--- src/rtl/approx_mul_share_ctrl_pkg.sv ---
// Shared constants and golden arithmetic for the shared 8x8 approximate multiplier.
// The exact-product helper is used only when APPROX_MUL_EXACT_EN is defined.
package approx_mul_pkg;

  localparam int unsigned L               = 2;
  localparam int unsigned DEFAULT_NUM_REQ = 4;
  localparam int unsigned OP_W            = 8;
  localparam int unsigned PROD_W          = 16;

  // Truncate the low L multiplicand bits, then add back a single compensation term.
  function automatic logic [PROD_W-1:0] approx_mul8_l2(input logic [OP_W-1:0] x,
                                                       input logic [OP_W-1:0] y);
    logic [PROD_W-1:0] trunc_prod;
    logic [PROD_W-1:0] comp;
    trunc_prod = (PROD_W'(x >> L) * PROD_W'(y)) << L;
    comp       = PROD_W'(x[L-1] & y[OP_W-1]) << 8;
    return trunc_prod + comp;
  endfunction

  function automatic logic [PROD_W-1:0] exact_mul8(input logic [OP_W-1:0] x,
                                                   input logic [OP_W-1:0] y);
    return PROD_W'(x) * PROD_W'(y);
  endfunction

endpackage

--- src/rtl/approx_mul_share_ctrl_if.sv ---
// Requester/response bus for approx_mul_share_ctrl.
// APPROX_MUL_EXACT_EN adds the req_exact / rsp_exact sideband.
interface approx_mul_share_ctrl_if
  import approx_mul_pkg::*;
#(
  parameter int unsigned NUM_REQ = DEFAULT_NUM_REQ,
  parameter int unsigned ID_W    = 2,
  parameter int unsigned CNT_W   = 16
);

  logic [NUM_REQ-1:0]      req_valid;
  logic [NUM_REQ-1:0]      req_ready;
  logic [OP_W*NUM_REQ-1:0] req_x;
  logic [OP_W*NUM_REQ-1:0] req_y;
  logic                    rsp_valid;
  logic                    rsp_ready;
  logic [PROD_W-1:0]       rsp_z;
  logic [ID_W-1:0]         rsp_id;
  logic [CNT_W-1:0]        op_count;
  logic                    busy;
`ifdef APPROX_MUL_EXACT_EN
  logic [NUM_REQ-1:0]      req_exact;
  logic                    rsp_exact;

  modport master (
    output req_valid, req_x, req_y, req_exact, rsp_ready,
    input  req_ready, rsp_valid, rsp_z, rsp_id, rsp_exact, op_count, busy
  );

  modport slave (
    input  req_valid, req_x, req_y, req_exact, rsp_ready,
    output req_ready, rsp_valid, rsp_z, rsp_id, rsp_exact, op_count, busy
  );
`else
  modport master (
    output req_valid, req_x, req_y, rsp_ready,
    input  req_ready, rsp_valid, rsp_z, rsp_id, op_count, busy
  );

  modport slave (
    input  req_valid, req_x, req_y, rsp_ready,
    output req_ready, rsp_valid, rsp_z, rsp_id, op_count, busy
  );
`endif

endinterface

--- src/rtl/approx_mul_share_ctrl_core.sv ---
// Combinational 8x8 -> 16 approximate multiplier (l=2 truncation).
module approx_mul8_l2_core
  import approx_mul_pkg::*;
(
  input  logic [OP_W-1:0]   i_x,
  input  logic [OP_W-1:0]   i_y,
  output logic [PROD_W-1:0] o_z_c
);

  assign o_z_c = approx_mul8_l2(i_x, i_y);

endmodule

--- src/rtl/approx_mul_share_ctrl.sv ---
// Round-robin share of one approximate multiplier across NUM_REQ requesters, 2-stage pipe.
// Optional feature macro: APPROX_MUL_EXACT_EN (per-operation exact product select).
module approx_mul_share_ctrl
  import approx_mul_pkg::*;
#(
  parameter int unsigned NUM_REQ = DEFAULT_NUM_REQ,
  parameter int unsigned ID_W    = $clog2(NUM_REQ),
  parameter int unsigned CNT_W   = 16
)(
  input  logic                   clk,
  input  logic                   rst_n,
  approx_mul_share_ctrl_if.slave bus
);

  logic                w_s1_en;
  logic                w_s2_en;
  logic                w_hs;
  logic [ID_W-1:0]     w_scan_idx;
  logic [ID_W-1:0]     w_gnt_idx;
  logic [NUM_REQ-1:0]  w_gnt_oh;
  logic [ID_W-1:0]     w_ptr_nxt;
  logic [OP_W-1:0]     w_x;
  logic [OP_W-1:0]     w_y;
  logic [PROD_W-1:0]   w_core_z;
  logic [PROD_W-1:0]   w_s2_z_nxt;

  logic [ID_W-1:0]     r_ptr;
  logic [CNT_W-1:0]    r_cnt;
  logic                r_s1_valid;
  logic [OP_W-1:0]     r_s1_x;
  logic [OP_W-1:0]     r_s1_y;
  logic [ID_W-1:0]     r_s1_id;
  logic                r_s2_valid;
  logic [PROD_W-1:0]   r_s2_z;
  logic [ID_W-1:0]     r_s2_id;
`ifdef APPROX_MUL_EXACT_EN
  logic                w_exact;
  logic                r_s1_exact;
  logic                r_s2_exact;
`endif

  assign w_s2_en = !r_s2_valid || bus.rsp_ready;
  assign w_s1_en = !r_s1_valid || w_s2_en;

  // Round-robin scan starting at r_ptr; no grants are offered while reset is held.
  always_comb begin
    w_hs       = 1'b0;
    w_gnt_idx  = '0;
    w_scan_idx = '0;
    if (rst_n && w_s1_en) begin
      for (int k = 0; k < int'(NUM_REQ); k++) begin
        w_scan_idx = ID_W'((32'(r_ptr) + 32'(k)) % 32'(NUM_REQ));
        if (!w_hs && bus.req_valid[w_scan_idx]) begin
          w_hs      = 1'b1;
          w_gnt_idx = w_scan_idx;
        end
      end
    end
  end

  assign w_gnt_oh      = w_hs ? (NUM_REQ'(1) << w_gnt_idx) : '0;
  assign w_ptr_nxt     = (32'(w_gnt_idx) == NUM_REQ - 1) ? '0 : w_gnt_idx + ID_W'(1);
  assign bus.req_ready = w_gnt_oh;

  // Operand select from the granted requester lane.
  always_comb begin
    w_x = '0;
    w_y = '0;
`ifdef APPROX_MUL_EXACT_EN
    w_exact = 1'b0;
`endif
    for (int i = 0; i < int'(NUM_REQ); i++) begin
      if (w_gnt_oh[i]) begin
        w_x = bus.req_x[i*OP_W +: OP_W];
        w_y = bus.req_y[i*OP_W +: OP_W];
`ifdef APPROX_MUL_EXACT_EN
        w_exact = bus.req_exact[i];
`endif
      end
    end
  end

  always_ff @(posedge clk or negedge rst_n) begin
    if (!rst_n) begin
      r_ptr <= '0;
      r_cnt <= '0;
    end else if (w_hs) begin
      r_ptr <= w_ptr_nxt;
      if (r_cnt != '1) r_cnt <= r_cnt + CNT_W'(1);
    end
  end

  // Stage 1: operand register.
  always_ff @(posedge clk or negedge rst_n) begin
    if (!rst_n) begin
      r_s1_valid <= 1'b0;
      r_s1_x     <= '0;
      r_s1_y     <= '0;
      r_s1_id    <= '0;
`ifdef APPROX_MUL_EXACT_EN
      r_s1_exact <= 1'b0;
`endif
    end else if (w_s1_en) begin
      r_s1_valid <= w_hs;
      if (w_hs) begin
        r_s1_x  <= w_x;
        r_s1_y  <= w_y;
        r_s1_id <= w_gnt_idx;
`ifdef APPROX_MUL_EXACT_EN
        r_s1_exact <= w_exact;
`endif
      end
    end
  end

  approx_mul8_l2_core u_core (
    .i_x   (r_s1_x),
    .i_y   (r_s1_y),
    .o_z_c (w_core_z)
  );

`ifdef APPROX_MUL_EXACT_EN
  assign w_s2_z_nxt = r_s1_exact ? exact_mul8(r_s1_x, r_s1_y) : w_core_z;
`else
  assign w_s2_z_nxt = w_core_z;
`endif

  // Stage 2: result register; holds steady while the response is stalled.
  always_ff @(posedge clk or negedge rst_n) begin
    if (!rst_n) begin
      r_s2_valid <= 1'b0;
      r_s2_z     <= '0;
      r_s2_id    <= '0;
`ifdef APPROX_MUL_EXACT_EN
      r_s2_exact <= 1'b0;
`endif
    end else if (w_s2_en) begin
      r_s2_valid <= r_s1_valid;
      if (r_s1_valid) begin
        r_s2_z  <= w_s2_z_nxt;
        r_s2_id <= r_s1_id;
`ifdef APPROX_MUL_EXACT_EN
        r_s2_exact <= r_s1_exact;
`endif
      end
    end
  end

  assign bus.rsp_valid = r_s2_valid;
  assign bus.rsp_z     = r_s2_z;
  assign bus.rsp_id    = r_s2_id;
  assign bus.op_count  = r_cnt;
  assign bus.busy      = r_s1_valid || r_s2_valid;
`ifdef APPROX_MUL_EXACT_EN
  assign bus.rsp_exact = r_s2_exact;
`endif

endmodule

--- src/flat_wrapper.sv ---
// flat-port wrapper written by rule: the top's interface ports become plain ports
module approx_mul_share_ctrl_flat import approx_mul_pkg::*;
#(
  parameter int unsigned NUM_REQ = DEFAULT_NUM_REQ,
  parameter int unsigned ID_W    = $clog2(NUM_REQ),
  parameter int unsigned CNT_W   = 16
)
  (clk, rst_n, bus_req_valid, bus_req_x, bus_req_y, bus_rsp_ready, bus_req_ready, bus_rsp_valid, bus_rsp_z, bus_rsp_id, bus_op_count, bus_busy);
  approx_mul_share_ctrl_if #(.NUM_REQ(NUM_REQ), .ID_W(ID_W), .CNT_W(CNT_W)) bus_i ();
  input  logic clk;
  input  logic rst_n;
  input wire logic [$bits(bus_i.req_valid)-1:0] bus_req_valid;
  input wire logic [$bits(bus_i.req_x)-1:0] bus_req_x;
  input wire logic [$bits(bus_i.req_y)-1:0] bus_req_y;
  input wire logic [$bits(bus_i.rsp_ready)-1:0] bus_rsp_ready;
  output wire logic [$bits(bus_i.req_ready)-1:0] bus_req_ready;
  output wire logic [$bits(bus_i.rsp_valid)-1:0] bus_rsp_valid;
  output wire logic [$bits(bus_i.rsp_z)-1:0] bus_rsp_z;
  output wire logic [$bits(bus_i.rsp_id)-1:0] bus_rsp_id;
  output wire logic [$bits(bus_i.op_count)-1:0] bus_op_count;
  output wire logic [$bits(bus_i.busy)-1:0] bus_busy;
  assign bus_i.req_valid = bus_req_valid;
  assign bus_i.req_x = bus_req_x;
  assign bus_i.req_y = bus_req_y;
  assign bus_i.rsp_ready = bus_rsp_ready;
  assign bus_req_ready = bus_i.req_ready;
  assign bus_rsp_valid = bus_i.rsp_valid;
  assign bus_rsp_z = bus_i.rsp_z;
  assign bus_rsp_id = bus_i.rsp_id;
  assign bus_op_count = bus_i.op_count;
  assign bus_busy = bus_i.busy;
  approx_mul_share_ctrl #(.NUM_REQ(NUM_REQ), .ID_W(ID_W), .CNT_W(CNT_W)) u_core (.clk(clk), .rst_n(rst_n), .bus(bus_i));
endmodule
--- config.mk ---
export PLATFORM = asap7
export DESIGN_NAME = approx_mul_share_ctrl_flat
export DESIGN_NICKNAME = d
export VERILOG_FILES = /design/src/rtl/approx_mul_share_ctrl_pkg.sv /design/src/rtl/approx_mul_share_ctrl_if.sv /design/src/rtl/approx_mul_share_ctrl_core.sv /design/src/rtl/approx_mul_share_ctrl.sv /design/src/flat_wrapper.sv
export SDC_FILE = /design/constraint.sdc
export NUM_CORES = 1
export LEC_CHECK = 0
export ABC_CLOCK_PERIOD_IN_PS = 2950
export BUFFER_PORTS_ARGS = -buffer_cell BUFx3_ASAP7_75t_R
export CORE_MARGIN = 3
export CORE_UTILIZATION = 57
export CORNER = WC
export DETAILED_ROUTE_END_ITERATION = 10
export PLACE_DENSITY = 0.84
export SYNTH_ARGS = -nofsm -noshare
export SYNTH_HDL_FRONTEND = slang
export SYNTH_SLANG_ARGS = --single-unit
--- constraint.sdc ---
# times in ps, capacitances in fF
create_clock -name clk -period 2950 [get_ports clk]
set_clock_uncertainty 20 [all_clocks]
set_input_delay 590 -clock clk [delete_from_list [all_inputs] [get_ports clk]]
set_output_delay 590 -clock clk [all_outputs]
set_load 2 [all_outputs]
==> reports/summary.md, run 1 <==
* **sequential element share of the synthesized area** 0.3130
* **Simple-Gate Fraction of Synth Area** 0.2037
* **Final Hold Viols** 0
* **Critical Path End Type** output port
* **final wirelength** 1.372 mm
* **critical path required time** 2340 ps
* **worst min-delay path class** flip-flop to flip-flop
* **overflow left after global routing** 0
* **Synth Register Bits** 53
* **post-synthesis cell type with the largest combined area** DFFASRHQNx1_ASAP7_75t_R
* **count of fill cells added during filler insertion** 560
* **unrepaired setup endpoints after global routing** no
* **P_leak** 737.5 nW
* **area fraction in compound gates after synthesis** 0.1853
* **vias in the first global route** 4379
* **Syn-to-layout area delta** 18.94%
* **Max Cap Violations** 0
* **via density per instance** 6.498
* **clock transition at the registers of the reported paths** 73 ps
* **share of cells above drive strength 1** 0.3920
* **routability-driven placement congestion ratio** 0.5713
* **most frequently used cell type in the post-synthesis netlist** INVx1_ASAP7_75t_R
* **Ant. Diodes** 0
* **setup tns final** 0 ps
* **largest fanout on the critical path** 17
* **initial core utilization** 0.5912
* **Finished Core Util** 0.7031
* **Die Area** 276.0 sq um
* **number of nets in the final layout** 718
* **number of buffers on the longest clock path** 2
* **Yosys top cell area share** 0.3130
* **Yosys warning count** 1
* **fraction of the cycle the final worst path needs** 0.5405
* **number of DRC violations after detailed-routing iteration 0** 165
* **number of placement rows** 38
* **final max-slew violation count** 0
* **Final min period** 1595 ps
* **Die Span X** 16.61 um
* **IO Pins** 111
* **Inserted Clock Buffers** 5
* **power density relative to cell area** 1947 nW/um^2
* **maximum VDD drop** 1.723 mV
* **Mapped Area** 64.20 sq um
* **achievable frequency** 627.1 MHz
* **ANT nets after route** 0
* **insertion delay to the later sink of the worst-skew pair** 95 ps
* **H-Tree Depth** 2
* **cell chosen for the clock root** BUFx2_ASAP7_75t_R
* **distinct cell type count of the synthesized netlist** 39
* **Setup Viol. Count Final** 0
* **syn_area_per_cell** 0.1315 sq um
* **aggregate global-route resource usage** 0.05914
* **number of vias in the routed layout** 4555
* **critical path class** primary input to output port
* **combinational family with the most area after synthesis** simple AND/OR/NAND/NOR gates
* **share of the synthesized netlist area taken by xor and xnor gates** 0.1036
* **HPWL after detailed placement** 1.184 mm
* **critical path startpoint category** primary input
* **number of standard cells after synthesis** 488
* **IO buf count** 104
* **quantity of hold-fixing buffers added after cts** 0
* **average wire per cell in the routed design** 1.957 um
* **asr flop ratio synth** 1.000
* **signal arrival time at the worst endpoint** 985 ps
* **post-synthesis adder-cell area fraction** 0.09970
* **chip height** 16.61 um
* **Initial DRT Pass Iterations** 4
* **most used flip-flop cell after synthesis** DFFASRHQNx1_ASAP7_75t_R
* **most frequent cells after synthesis** 80 x INVx1_ASAP7_75t_R, 53 x DFFASRHQNx1_ASAP7_75t_R, 47 x NOR2x1_ASAP7_75t_R
* **main area contributors after synthesis** DFFASRHQNx1_ASAP7_75t_R 31%, FAx1_ASAP7_75t_R 7.3%, XNOR2x2_ASAP7_75t_R 7.2%
* **Num Clock Sinks** 53
* **number of DRC violations after detailed routing** 0
* **post-cts resize count** 0
* **TritonCTS clock tree** done
* **max_slew headroom** 0.1693
* **post-CTS setup buffers** 0
* **run status** completed
* **area of the core** 108.6 sq um
* **slew at the pin closest to its max-slew limit** 265.8 ps
* **global-route wire length before repair** 2.168 mm
* **pin count of the biggest net entering global routing** 33
flip-flops by register name, summed over array words and instances, names as in the netlist:
| signal | cells |
|---|---|
| u_core.bus.rsp_id | 2 |
| u_core.bus.rsp_z | 14 |
| u_core.r_s1_id | 2 |
| u_core.r_s1_y | 8 |
| u_core.bus.rsp_valid | 1 |
| u_core.r_s1_x | 7 |
| u_core.r_s1_valid | 1 |
| u_core.bus.op_count | 16 |
| u_core.r_ptr | 2 |
cell type report:
| cell class | instances | area, sq um | share of cell area |
|---|---|---|---|
| multi-input cells | 323 | 38.02 | 0.4980 |
| flip-flops and latches | 53 | 20.09 | 0.2631 |
| repair buffers | 106 | 9.244 | 0.1211 |
| inverters | 80 | 3.499 | 0.04583 |
| tie cells | 55 | 2.406 | 0.03151 |
| well taps | 76 | 2.216 | 0.02902 |
| clock inverters | 3 | 0.5103 | 0.006683 |
| clock buffers | 5 | 0.3645 | 0.004774 |
path summary, 6_finish.rpt:
path                                 startpoint                      to  slack [ps]  depth (start not counted)
min reg2reg                u_core.bus.rsp_z[15]    u_core.bus.rsp_z[15]          60                          1
min                        u_core.bus.rsp_z[15]    u_core.bus.rsp_z[15]          60                          1
max                            bus_req_valid[3]        bus_req_ready[1]        1355                          9
min in group asynchronous                 rst_n  u_core.bus.op_count[0]         465                          1
max in group asynchronous                 rst_n    u_core.bus.rsp_z[14]        2240                          2
max reg2reg                    u_core.r_s1_x[3]    u_core.bus.rsp_z[15]        1853                         16
metal layers:
| layer | global-route usage | vias up | routed length [um] |
|---|---|---|---|
| M7 | 0 | - | 0 |
| M6 | 0 | 0 | 0 |
| M5 | 0.008360 | 0 | 20 |
| M4 | 0.06854 | 38 | 311 |
| M3 | 0.1097 | 290 | 610 |
| M2 | 0.1060 | 2471 | 430 |
| M1 | - | 1756 | - |
stage by stage:
stage	total power [W]	setup WS (ps)	instance area, sq um	instances	hold slack [ps]
final	0.0001487	1355	76.36	701	60.07
after global routing	0.0001558	1345	76.36	701	64.06
after CTS	0.0001496	1355	76.36	701	60.37
after detailed placement	0.0001420	1356	75.48	693	63.65
after global placement	0.0001401	1362	75.48	693	62.48
after floorplan	0.0001285	1432	66.51	541	59.03
worst max-delay path: stages:
cell and delay, ps:
BUFx3_ASAP7_75t_R 19, INVx1_ASAP7_75t_R 24, AO21x1_ASAP7_75t_R 38, OA21x2_ASAP7_75t_R 26, OA211x2_ASAP7_75t_R 48, AO21x1_ASAP7_75t_R 41, OR2x2_ASAP7_75t_R 49, NOR2x1_ASAP7_75t_R 86
BUFx3_ASAP7_75t_R 61
cell families (layout without fill, tap and decap cells):
logic type | after synthesis | after routing
buffers and inverters | 110 | 194
XOR/XNOR | 41 | 41
flip-flops | 53 | 53
AND/OR/NAND/NOR | 144 | 144
other | 2 | 55
adder cells (fa/ha/maj) | 36 | 36
AO/OA/AOI/OAI | 102 | 102
where the power goes:
group	switching, W	internal, W
clock	0.00000568	0.00000197
combinational	0.0000491	0.0000595
sequential	0.00000798	0.0000237
cell usage in the layout, fill, tap and decap left out, drive strengths merged:
master	n
BUF	111
INV	82
DFFASRHQN	53
TIEHI	53
NOR2	48
XNOR2	34
AO21	33
OR3	25
FA	23
OA21	22
NAND2	19
OR2	17
AND2	16
AO222	15
MAJ	13
OAI21	11
XOR2	7
OA22	7
OR4	6
AND3	5
OA211	3
AOI22	3
AO32	3
AND4	2
NAND3	2
OR5	2
OAI22	2
TIELO	2
NOR3	1
AO221	1
AND5	1
AO22	1
AOI21	1
CKINVDC	1
No activity file was read; power rests on OpenSTA's default activity.
==> run 2, diff against run 1 <==
--- a/config.mk
+++ b/config.mk
@@ -5,13 +5,13 @@
 export SDC_FILE = /design/constraint.sdc
 export NUM_CORES = 1
 export LEC_CHECK = 0
-export ABC_CLOCK_PERIOD_IN_PS = 2950
+export ABC_CLOCK_PERIOD_IN_PS = 1520
 export BUFFER_PORTS_ARGS = -buffer_cell BUFx3_ASAP7_75t_R
 export CORE_MARGIN = 3
-export CORE_UTILIZATION = 57
+export CORE_UTILIZATION = 56
 export CORNER = WC
 export DETAILED_ROUTE_END_ITERATION = 10
-export PLACE_DENSITY = 0.84
+export PLACE_DENSITY = 0.83
 export SYNTH_ARGS = -nofsm -noshare
 export SYNTH_HDL_FRONTEND = slang
 export SYNTH_SLANG_ARGS = --single-unit
==> constraint.sdc (replaced) <==
# times in ps, capacitances in fF
create_clock -name clk -period 1520 [get_ports clk]
set_clock_uncertainty 20 [all_clocks]
set_input_delay 304 -clock clk [delete_from_list [all_inputs] [get_ports clk]]
set_output_delay 304 -clock clk [all_outputs]
set_load 2 [all_outputs]
==> reports/summary.md, run 2 (synthesis gave the netlist of run 1 again) <==
* **most common library cell in the layout ignoring fill and taps** BUFx3_ASAP7_75t_R, unchanged
* **post-CTS setup buffers** 0, unchanged
* **area of the core** 109.1 sq um, was 108.6 sq um
* **cell with the most instances on the worst path** FAx1_ASAP7_75t_R
* **initial core utilization** 0.5882, was 0.5912
* **power density relative to cell area** 3808 nW/um^2, was 1947 nW/um^2
* **TritonCTS clock tree** done, unchanged
* **Critical Path End Type** flip-flop, was output port
* **Die Area** 279.1 sq um, was 276.0 sq um
* **number of placement rows** 38, unchanged
* **flip-flop count of the largest register after layout** 16, unchanged
* **Final Hold Viols** 0, unchanged
* **Finished Core Util** 0.7024, was 0.7031
* **Total Power Consumption** 0.0002919 W, was 0.0001487 W
* **maximum VDD drop** 3.259 mV, was 1.723 mV
* **Max Cap Violations** 0, unchanged
* **slew at the pin closest to its max-slew limit** 230.1 ps, was 265.8 ps
* **worst hold path depth** 1, unchanged
* **number of DRC violations after detailed routing** 0, unchanged
* **H-Tree Depth** 2, unchanged
* **Inserted Clock Buffers** 5, unchanged
* **IO Pins** 111, unchanged
* **cell area after layout** 76.66 sq um, was 76.36 sq um
* **critical path class** flip-flop to flip-flop, was primary input to output port
* **achievable frequency** 921.6 MHz
* **Initial DRT Pass Iterations** 3, was 4
* **beginning of the worst hold path** u_core.bus.rsp_z[2], was u_core.bus.rsp_z[15]
* **post-cts resize count** 0, unchanged
* **aggregate global-route resource usage** 0.06006, was 0.05914
* **via density per instance** 6.590, was 6.498
* **commonest non-fill, non-tap cells in the layout** 104 x BUFx3_ASAP7_75t_R, 80 x INVx1_ASAP7_75t_R, 53 x DFFASRHQNx1_ASAP7_75t_R, 53 x TIEHIx1_ASAP7_75t_R, 47 x NOR2x1_ASAP7_75t_R, unchanged
* **quantity of hold-fixing buffers added after cts** 0, unchanged
* **insertion delay to the later sink of the worst-skew pair** 88 ps, was 95 ps
* **fraction of the cycle the final worst path needs** 0.7139
* **post-placement cell area** 75.55 sq um, was 75.48 sq um
* **number of buffers on the longest clock path** 2, unchanged
* **critical path startpoint category** flip-flop, was primary input
* **global-route wire length before repair** 2.223 mm, was 2.168 mm
* **run status** completed, unchanged
* **cell chosen for the clock root** BUFx4_ASAP7_75t_R, was BUFx2_ASAP7_75t_R
* **cell-by-cell trace of the critical path** NOR2x1 > FAx1 > INVx1 > FAx1 > INVx1 > FAx1 > INVx1 > FAx1 > INVx1 > FAx1 > OR3x1 > OR2x2 > OR3x1 > OR3x1 > OR2x2 > AOI22x1, was BUFx3 > INVx1 > AO21x1 > OA21x2 > OA211x2 > AO21x1 > OR2x2 > NOR2x1 > BUFx3
* **IO buf count** 104, unchanged
* **Syn-to-layout area delta** 19.42%, was 18.94%
* **part of the total power dissipated in sequential elements** 0.212, was 0.214
* **setup tns final** 0 ps, unchanged
* **number of DRC violations after detailed-routing iteration 0** 108, was 165
* **largest fanout on the critical path** 15, was 17
* **ANT nets after route** 0, unchanged
* **number of nets in the final layout** 719, was 718
* **slowest cell on the critical path** DFFASRHQNx1_ASAP7_75t_R, was NOR2x1_ASAP7_75t_R
* **source of the worst register-to-register timing path** u_core.r_s1_x[6], was u_core.r_s1_x[3]
* **routability-driven placement congestion ratio** 0.5545, was 0.5713
* **worst min-delay path class** flip-flop to flip-flop, unchanged
* **switching power summed over all nets** 0.0001226 W, was 0.00006277 W
* **Die Span X** 16.71 um, was 16.61 um
* **Register-to-Register Setup Slack** 435 ps, was 1853 ps
* **signal arrival time at the worst endpoint** 1120 ps, was 985 ps
* **HPWL after detailed placement** 1.211 mm, was 1.184 mm
* **share of cells above drive strength 1** 0.3930, was 0.3920
* **Internal Dissipation** 0.0001686 W, was 0.00008516 W
* **part of the power in the clock network** 0.061, was 0.052
* **number of vias in the routed layout** 4626, was 4555
* **hold endpoint** u_core.bus.rsp_z[2], was u_core.bus.rsp_z[15]
* **pin count of the biggest net entering global routing** 34, was 33
* **P_leak** 743.9 nW, was 737.5 nW
* **share of total power consumed by net switching** 0.4199, was 0.4222
* **Logic pwr share** 0.728, was 0.734
* **Final min period** 1085 ps
* **critical path required time** 1555 ps, was 2340 ps
* **unrepaired setup endpoints after global routing** no, unchanged
* **endpoint of the worst-slack reg-to-reg timing path** u_core.bus.rsp_z[15], unchanged
* **clock transition at the registers of the reported paths** 45 ps, was 73 ps
* **Num Clock Sinks** 53, unchanged
* **Ant. Diodes** 0, unchanged
* **max_slew headroom** 0.2808, was 0.1693
* **Setup Viol. Count Final** 0, unchanged
* **chip height** 16.71 um, was 16.61 um
* **cells on worst reg2reg path** 16, unchanged
* **final wirelength** 1.418 mm, was 1.372 mm
* **overflow left after global routing** 0, unchanged
* **final max-slew violation count** 0, unchanged
* **vias in the first global route** 4411, was 4379
* **slowest cell delay on critical path** 178 ps, was 86 ps
* **average wire per cell in the routed design** 2.020 um, was 1.957 um
## run 2: cell count changes in the layout (fill, tap and decap cells not counted)
cell                      delta
INVx6_ASAP7_75t_R            -1
BUFx4_ASAP7_75t_R            +5
BUFx2_ASAP7_75t_R            -4
CKINVDCx6p67_ASAP7_75t_R     +1
BUFx8_ASAP7_75t_R            +1
CKINVDCx5p33_ASAP7_75t_R     -1
## run 2: routing by layer
| layer | GRT usage | vias up | wire length [um] |
|---|---|---|---|
| M1 | - | 1760 | - |
| M2 | 0.1098 | 2544 | 433 |
| M3 | 0.1095 | 289 | 631 |
| M4 | 0.06690 | 33 | 323 |
| M5 | 0.01097 | 0 | 29 |
| M6 | 0 | 0 | 0 |
| M7 | 0 | - | 0 |
## run 2: worst max-delay path by stage
stage / from / to / slack (ps)
final: u_core.r_s1_x[6] / u_core.bus.rsp_z[15] / 435
after detailed placement: u_core.r_s1_x[3] / u_core.bus.rsp_z[15] / 441
after CTS: u_core.r_s1_x[3] / u_core.bus.rsp_z[15] / 437
after global routing: u_core.r_s1_x[6] / u_core.bus.rsp_z[15] / 373
after floorplan: u_core.r_s1_x[6] / u_core.bus.rsp_z[15] / 522
after global placement: u_core.r_s1_x[3] / u_core.bus.rsp_z[15] / 453
## run 2: per-stage QoR
step / hold WS, ps / cells / worst slack (ps)
after global routing: 64.74 / 702 / 372.8
final: 61.43 / 702 / 434.9
after detailed placement: 62.73 / 694 / 440.7
after floorplan: 59.03 / 541 / 521.5
after CTS: 61.81 / 702 / 436.7
after global placement: 62.58 / 694 / 453.3
## run 2: area by class of cell
class / count / area [sq um]
Clock buffer: 6 / 0.6853
Clock inverter: 2 / 0.4228
Fill cell: 578 / 32.48
Inverter: 80 / 3.499
Multi-Input combinational cell: 323 / 38.02
Sequential cell: 53 / 20.09
Tap cell: 76 / 2.216
Tie cell: 55 / 2.406
Timing Repair Buffer: 107 / 9.317
## run 2: power by group through the flow
| stage | clock network [W] | registers [W] | logic (W) |
|---|---|---|---|
| final | 0.0000177 | 0.0000618 | 0.000212 |
| after global routing | 0.0000189 | 0.0000628 | 0.000224 |
| after CTS | 0.0000180 | 0.0000617 | 0.000213 |
| after detailed placement | 0 | 0.0000626 | 0.000213 |
| after global placement | 0 | 0.0000622 | 0.000209 |
| after floorplan | 0 | 0.0000536 | 0.000195 |
## run 2: worst max-delay path, delay by kind of cell, from the launching register on
| family | cells | cell delay [ps] |
|---|---|---|
| buffers and inverters | 4 | 121 |
| flip-flops | 1 | 178 |
| adder cells (fa/ha/maj) | 5 | 356 |
| AO/OA/AOI/OAI | 1 | 20 |
| AND/OR/NAND/NOR | 6 | 356 |
==> run 3, diff against run 2 <==
--- a/config.mk
+++ b/config.mk
@@ -5,13 +5,13 @@
 export SDC_FILE = /design/constraint.sdc
 export NUM_CORES = 1
 export LEC_CHECK = 0
-export ABC_CLOCK_PERIOD_IN_PS = 1520
+export ABC_CLOCK_PERIOD_IN_PS = 885
 export BUFFER_PORTS_ARGS = -buffer_cell BUFx3_ASAP7_75t_R
 export CORE_MARGIN = 3
-export CORE_UTILIZATION = 56
+export CORE_UTILIZATION = 51
 export CORNER = WC
 export DETAILED_ROUTE_END_ITERATION = 10
-export PLACE_DENSITY = 0.83
+export PLACE_DENSITY = 0.8
 export SYNTH_ARGS = -nofsm -noshare
 export SYNTH_HDL_FRONTEND = slang
 export SYNTH_SLANG_ARGS = --single-unit
==> constraint.sdc (replaced) <==
# times in ps, capacitances in fF
create_clock -name clk -period 885 [get_ports clk]
set_clock_uncertainty 20 [all_clocks]
set_input_delay 177 -clock clk [delete_from_list [all_inputs] [get_ports clk]]
set_output_delay 177 -clock clk [all_outputs]
set_load 2 [all_outputs]
==> reports/summary.md, run 3 (synthesis gave the netlist of run 1 again) <==
* **run status** complete, but fails checks, was completed
* **violated checks** setup timing
* **flip-flop count of the largest register after layout** 16, unchanged
* **commonest non-fill, non-tap cells in the layout** 124 x BUFx3_ASAP7_75t_R, 79 x INVx1_ASAP7_75t_R, 63 x BUFx2_ASAP7_75t_R, was 104 x BUFx3_ASAP7_75t_R, 80 x INVx1_ASAP7_75t_R, 53 x DFFASRHQNx1_ASAP7_75t_R, 53 x TIEHIx1_ASAP7_75t_R, 47 x NOR2x1_ASAP7_75t_R
* **unrepaired setup endpoints after global routing** yes, was no
* **worst min-delay path class** flip-flop to flip-flop, unchanged
* **slowest cell delay on critical path** 108 ps, was 178 ps
* **largest fanout on the critical path** 5, was 15
* **critical path startpoint category** flip-flop, unchanged
* **Initial DRT Pass Iterations** 4, was 3
* **P_leak** 867.1 nW, was 743.9 nW
* **final wirelength** 1.502 mm, was 1.418 mm
* **chip height** 17.22 um, was 16.71 um
* **slowest cell on the critical path** DFFASRHQNx1_ASAP7_75t_R, unchanged
* **critical path required time** 921 ps, was 1555 ps
* **Inserted Clock Buffers** 5, unchanged
* **overflow left after global routing** 0, unchanged
* **number of nets in the final layout** 805, was 719
* **Register-to-Register Setup Slack** -90 ps, was 435 ps
* **setup ws final** -90.02 ps, was 434.9 ps
* **source of the worst register-to-register timing path** u_core.r_s1_x[3], was u_core.r_s1_x[6]
* **insertion delay to the later sink of the worst-skew pair** 87 ps, was 88 ps
* **signal arrival time at the worst endpoint** 1011 ps, was 1120 ps
* **critical path class** flip-flop to flip-flop, unchanged
* **number of vias in the routed layout** 4967, was 4626
* **global-route wire length before repair** 2.318 mm, was 2.223 mm
* **cells on worst reg2reg path** 18, was 16
* **pre-CTS worst setup slack** -97.61 ps, was 440.7 ps
* **vias in the first global route** 4625, was 4411
* **Max Cap Violations** 0, unchanged
* **average wire per cell in the routed design** 1.896 um, was 2.020 um
* **HPWL after detailed placement** 1.269 mm, was 1.211 mm
* **final instance count without filler cells** 792, was 702
* **# placed instances** 767, was 694
* **Syn-to-layout area delta** 30.71%, was 19.42%
* **achievable frequency** 1026 MHz, was 921.6 MHz
* **IO buf count** 104, unchanged
* **CP Launch Point** u_core.r_s1_x[3], was u_core.r_s1_x[6]
* **count of fill cells added during filler insertion** 612, was 578
* **fraction of the cycle the final worst path needs** 1.102, was 0.7139
* **ANT nets after route** 0, unchanged
* **maximum VDD drop** 7.960 mV, was 3.259 mV
* **aggregate global-route resource usage** 0.05926, was 0.06006
* **number of DRC violations after detailed routing** 0, unchanged
* **most common library cell in the layout ignoring fill and taps** BUFx3_ASAP7_75t_R, unchanged
* **area of the core** 120.7 sq um, was 109.1 sq um
* **TritonCTS clock tree** done, unchanged
* **via density per instance** 6.271, was 6.590
* **number of placement rows** 40, was 38
* **IO Pins** 111, unchanged
* **pin count of the biggest net entering global routing** 38, was 34
* **number of DRC violations after detailed-routing iteration 0** 148, was 108
* **quantity of hold-fixing buffers added after cts** 0, unchanged
* **final max-slew violation count** 0, unchanged
* **Final min period** 975.0 ps, was 1085 ps
* **Finished Core Util** 0.6950, was 0.7024
* **share of cells above drive strength 1** 0.4761, was 0.3930
* **Die Span X** 17.22 um, was 16.71 um
* **Final Hold Viols** 0, unchanged
* **power density relative to cell area** 7055 nW/um^2, was 3808 nW/um^2
* **CP endpoint** u_core.bus.rsp_z[15], unchanged
* **H-Tree Depth** 2, unchanged
* **Die Area** 296.5 sq um, was 279.1 sq um
* **max_slew headroom** 0.2450, was 0.2808
* **cell chosen for the clock root** BUFx4_ASAP7_75t_R, unchanged
* **cell-by-cell trace of the critical path** BUFx6f > NOR2x1 > FAx1 > BUFx3 > XOR2x2 > FAx1 > NOR2x1 > FAx1 > INVx1 > FAx1 > MAJx2 > MAJx2 > MAJx2 > MAJx2 > XNOR2x1 > OR3x1 > OR2x2 > AOI22x1, was NOR2x1 > FAx1 > INVx1 > FAx1 > INVx1 > FAx1 > INVx1 > FAx1 > INVx1 > FAx1 > OR3x1 > OR2x2 > OR3x1 > OR3x1 > OR2x2 > AOI22x1
* **number of buffers on the longest clock path** 2, unchanged
* **slew at the pin closest to its max-slew limit** 241.6 ps, was 230.1 ps
* **clock transition at the registers of the reported paths** 47 ps, was 45 ps
* **Num Clock Sinks** 53, unchanged
* **Setup Viol. Count Final** 6, was 0
* **Ant. Diodes** 0, unchanged
* **routability-driven placement congestion ratio** 0.5639, was 0.5545
* **endpoint of the worst-slack reg-to-reg timing path** u_core.bus.rsp_z[15], unchanged
* **initial core utilization** 0.5318, was 0.5882
* **Critical Path End Type** flip-flop, unchanged
==> run 3: power by group <==
group	internal, W	switching, W	leakage [nW]
combinational	0.000268	0.000199	722
clock	0.0000123	0.0000185	15.4
sequential	0.0000791	0.0000151	130
total	0.000359	0.000232	867
==> run 3: through the flow <==
step	setup TNS [ps]	power, W	instance area, sq um	hold slack (ps)
after floorplan	-261.1	0.0004296	66.88	59.03
after global placement	-324.0	0.0005310	81.11	62.99
after detailed placement	-376.3	0.0005394	81.11	64.46
after CTS	-333.7	0.0005719	82.49	63.62
after global routing	-588.3	0.0006195	83.91	63.55
final	-337.3	0.0005920	83.91	62.17
==> run 3: routing by layer <==
| layer | global-route usage | wire length, um | share of wire |
|---|---|---|---|
| M7 | 0 | 0 | 0 |
| M6 | 0 | 0 | 0 |
| M5 | 0.01168 | 34 | 0.023 |
| M4 | 0.06438 | 340 | 0.23 |
| M3 | 0.1078 | 678 | 0.45 |
| M2 | 0.1097 | 450 | 0.30 |
==> run 3: area by class of cell <==
type / instances / area (sq um) / share of cell area
Sequential cell: 53 / 20.09 / 0.2394
Tie cell: 55 / 2.406 / 0.02867
Clock inverter: 2 / 0.2187 / 0.002606
Multi-Input combinational cell: 323 / 38.37 / 0.4573
Tap cell: 80 / 2.333 / 0.02780
Inverter: 80 / 3.514 / 0.04188
Timing Repair Buffer: 193 / 16.29 / 0.1941
Clock buffer: 6 / 0.6853 / 0.008167
==> run 3: worst max-delay path, delay by kind of cell, from the launching register on <==
family / cells / cell delay [ps]
AO/OA/AOI/OAI: 1 / 21
XOR/XNOR: 2 / 87
adder cells (fa/ha/maj): 8 / 429
buffers and inverters: 3 / 113
flip-flops: 1 / 108
AND/OR/NAND/NOR: 4 / 165
==> run 3: worst min-delay path by stage <==
stage | start | to | slack (ps) | cells after the start
CTS | u_core.bus.rsp_z[4] | u_core.bus.rsp_z[4] | 64 | 1
global placement | u_core.bus.rsp_z[4] | u_core.bus.rsp_z[4] | 63 | 1
global route | rst_n | u_core.bus.op_count[2] | 64 | 1
finish | u_core.bus.rsp_z[4] | u_core.bus.rsp_z[4] | 62 | 1
detailed placement | u_core.bus.rsp_z[4] | u_core.bus.rsp_z[4] | 64 | 1
floorplan | u_core.bus.rsp_z[4] | u_core.bus.rsp_z[4] | 59 | 1
==> run 3: what timing repair did <==
action,in CTS,in global routing
resized for setup,1,13
setup buffers,6,11
endpoints found under the hold margin,0,0
setup endpoints to repair,6,7
pin swaps,13,15
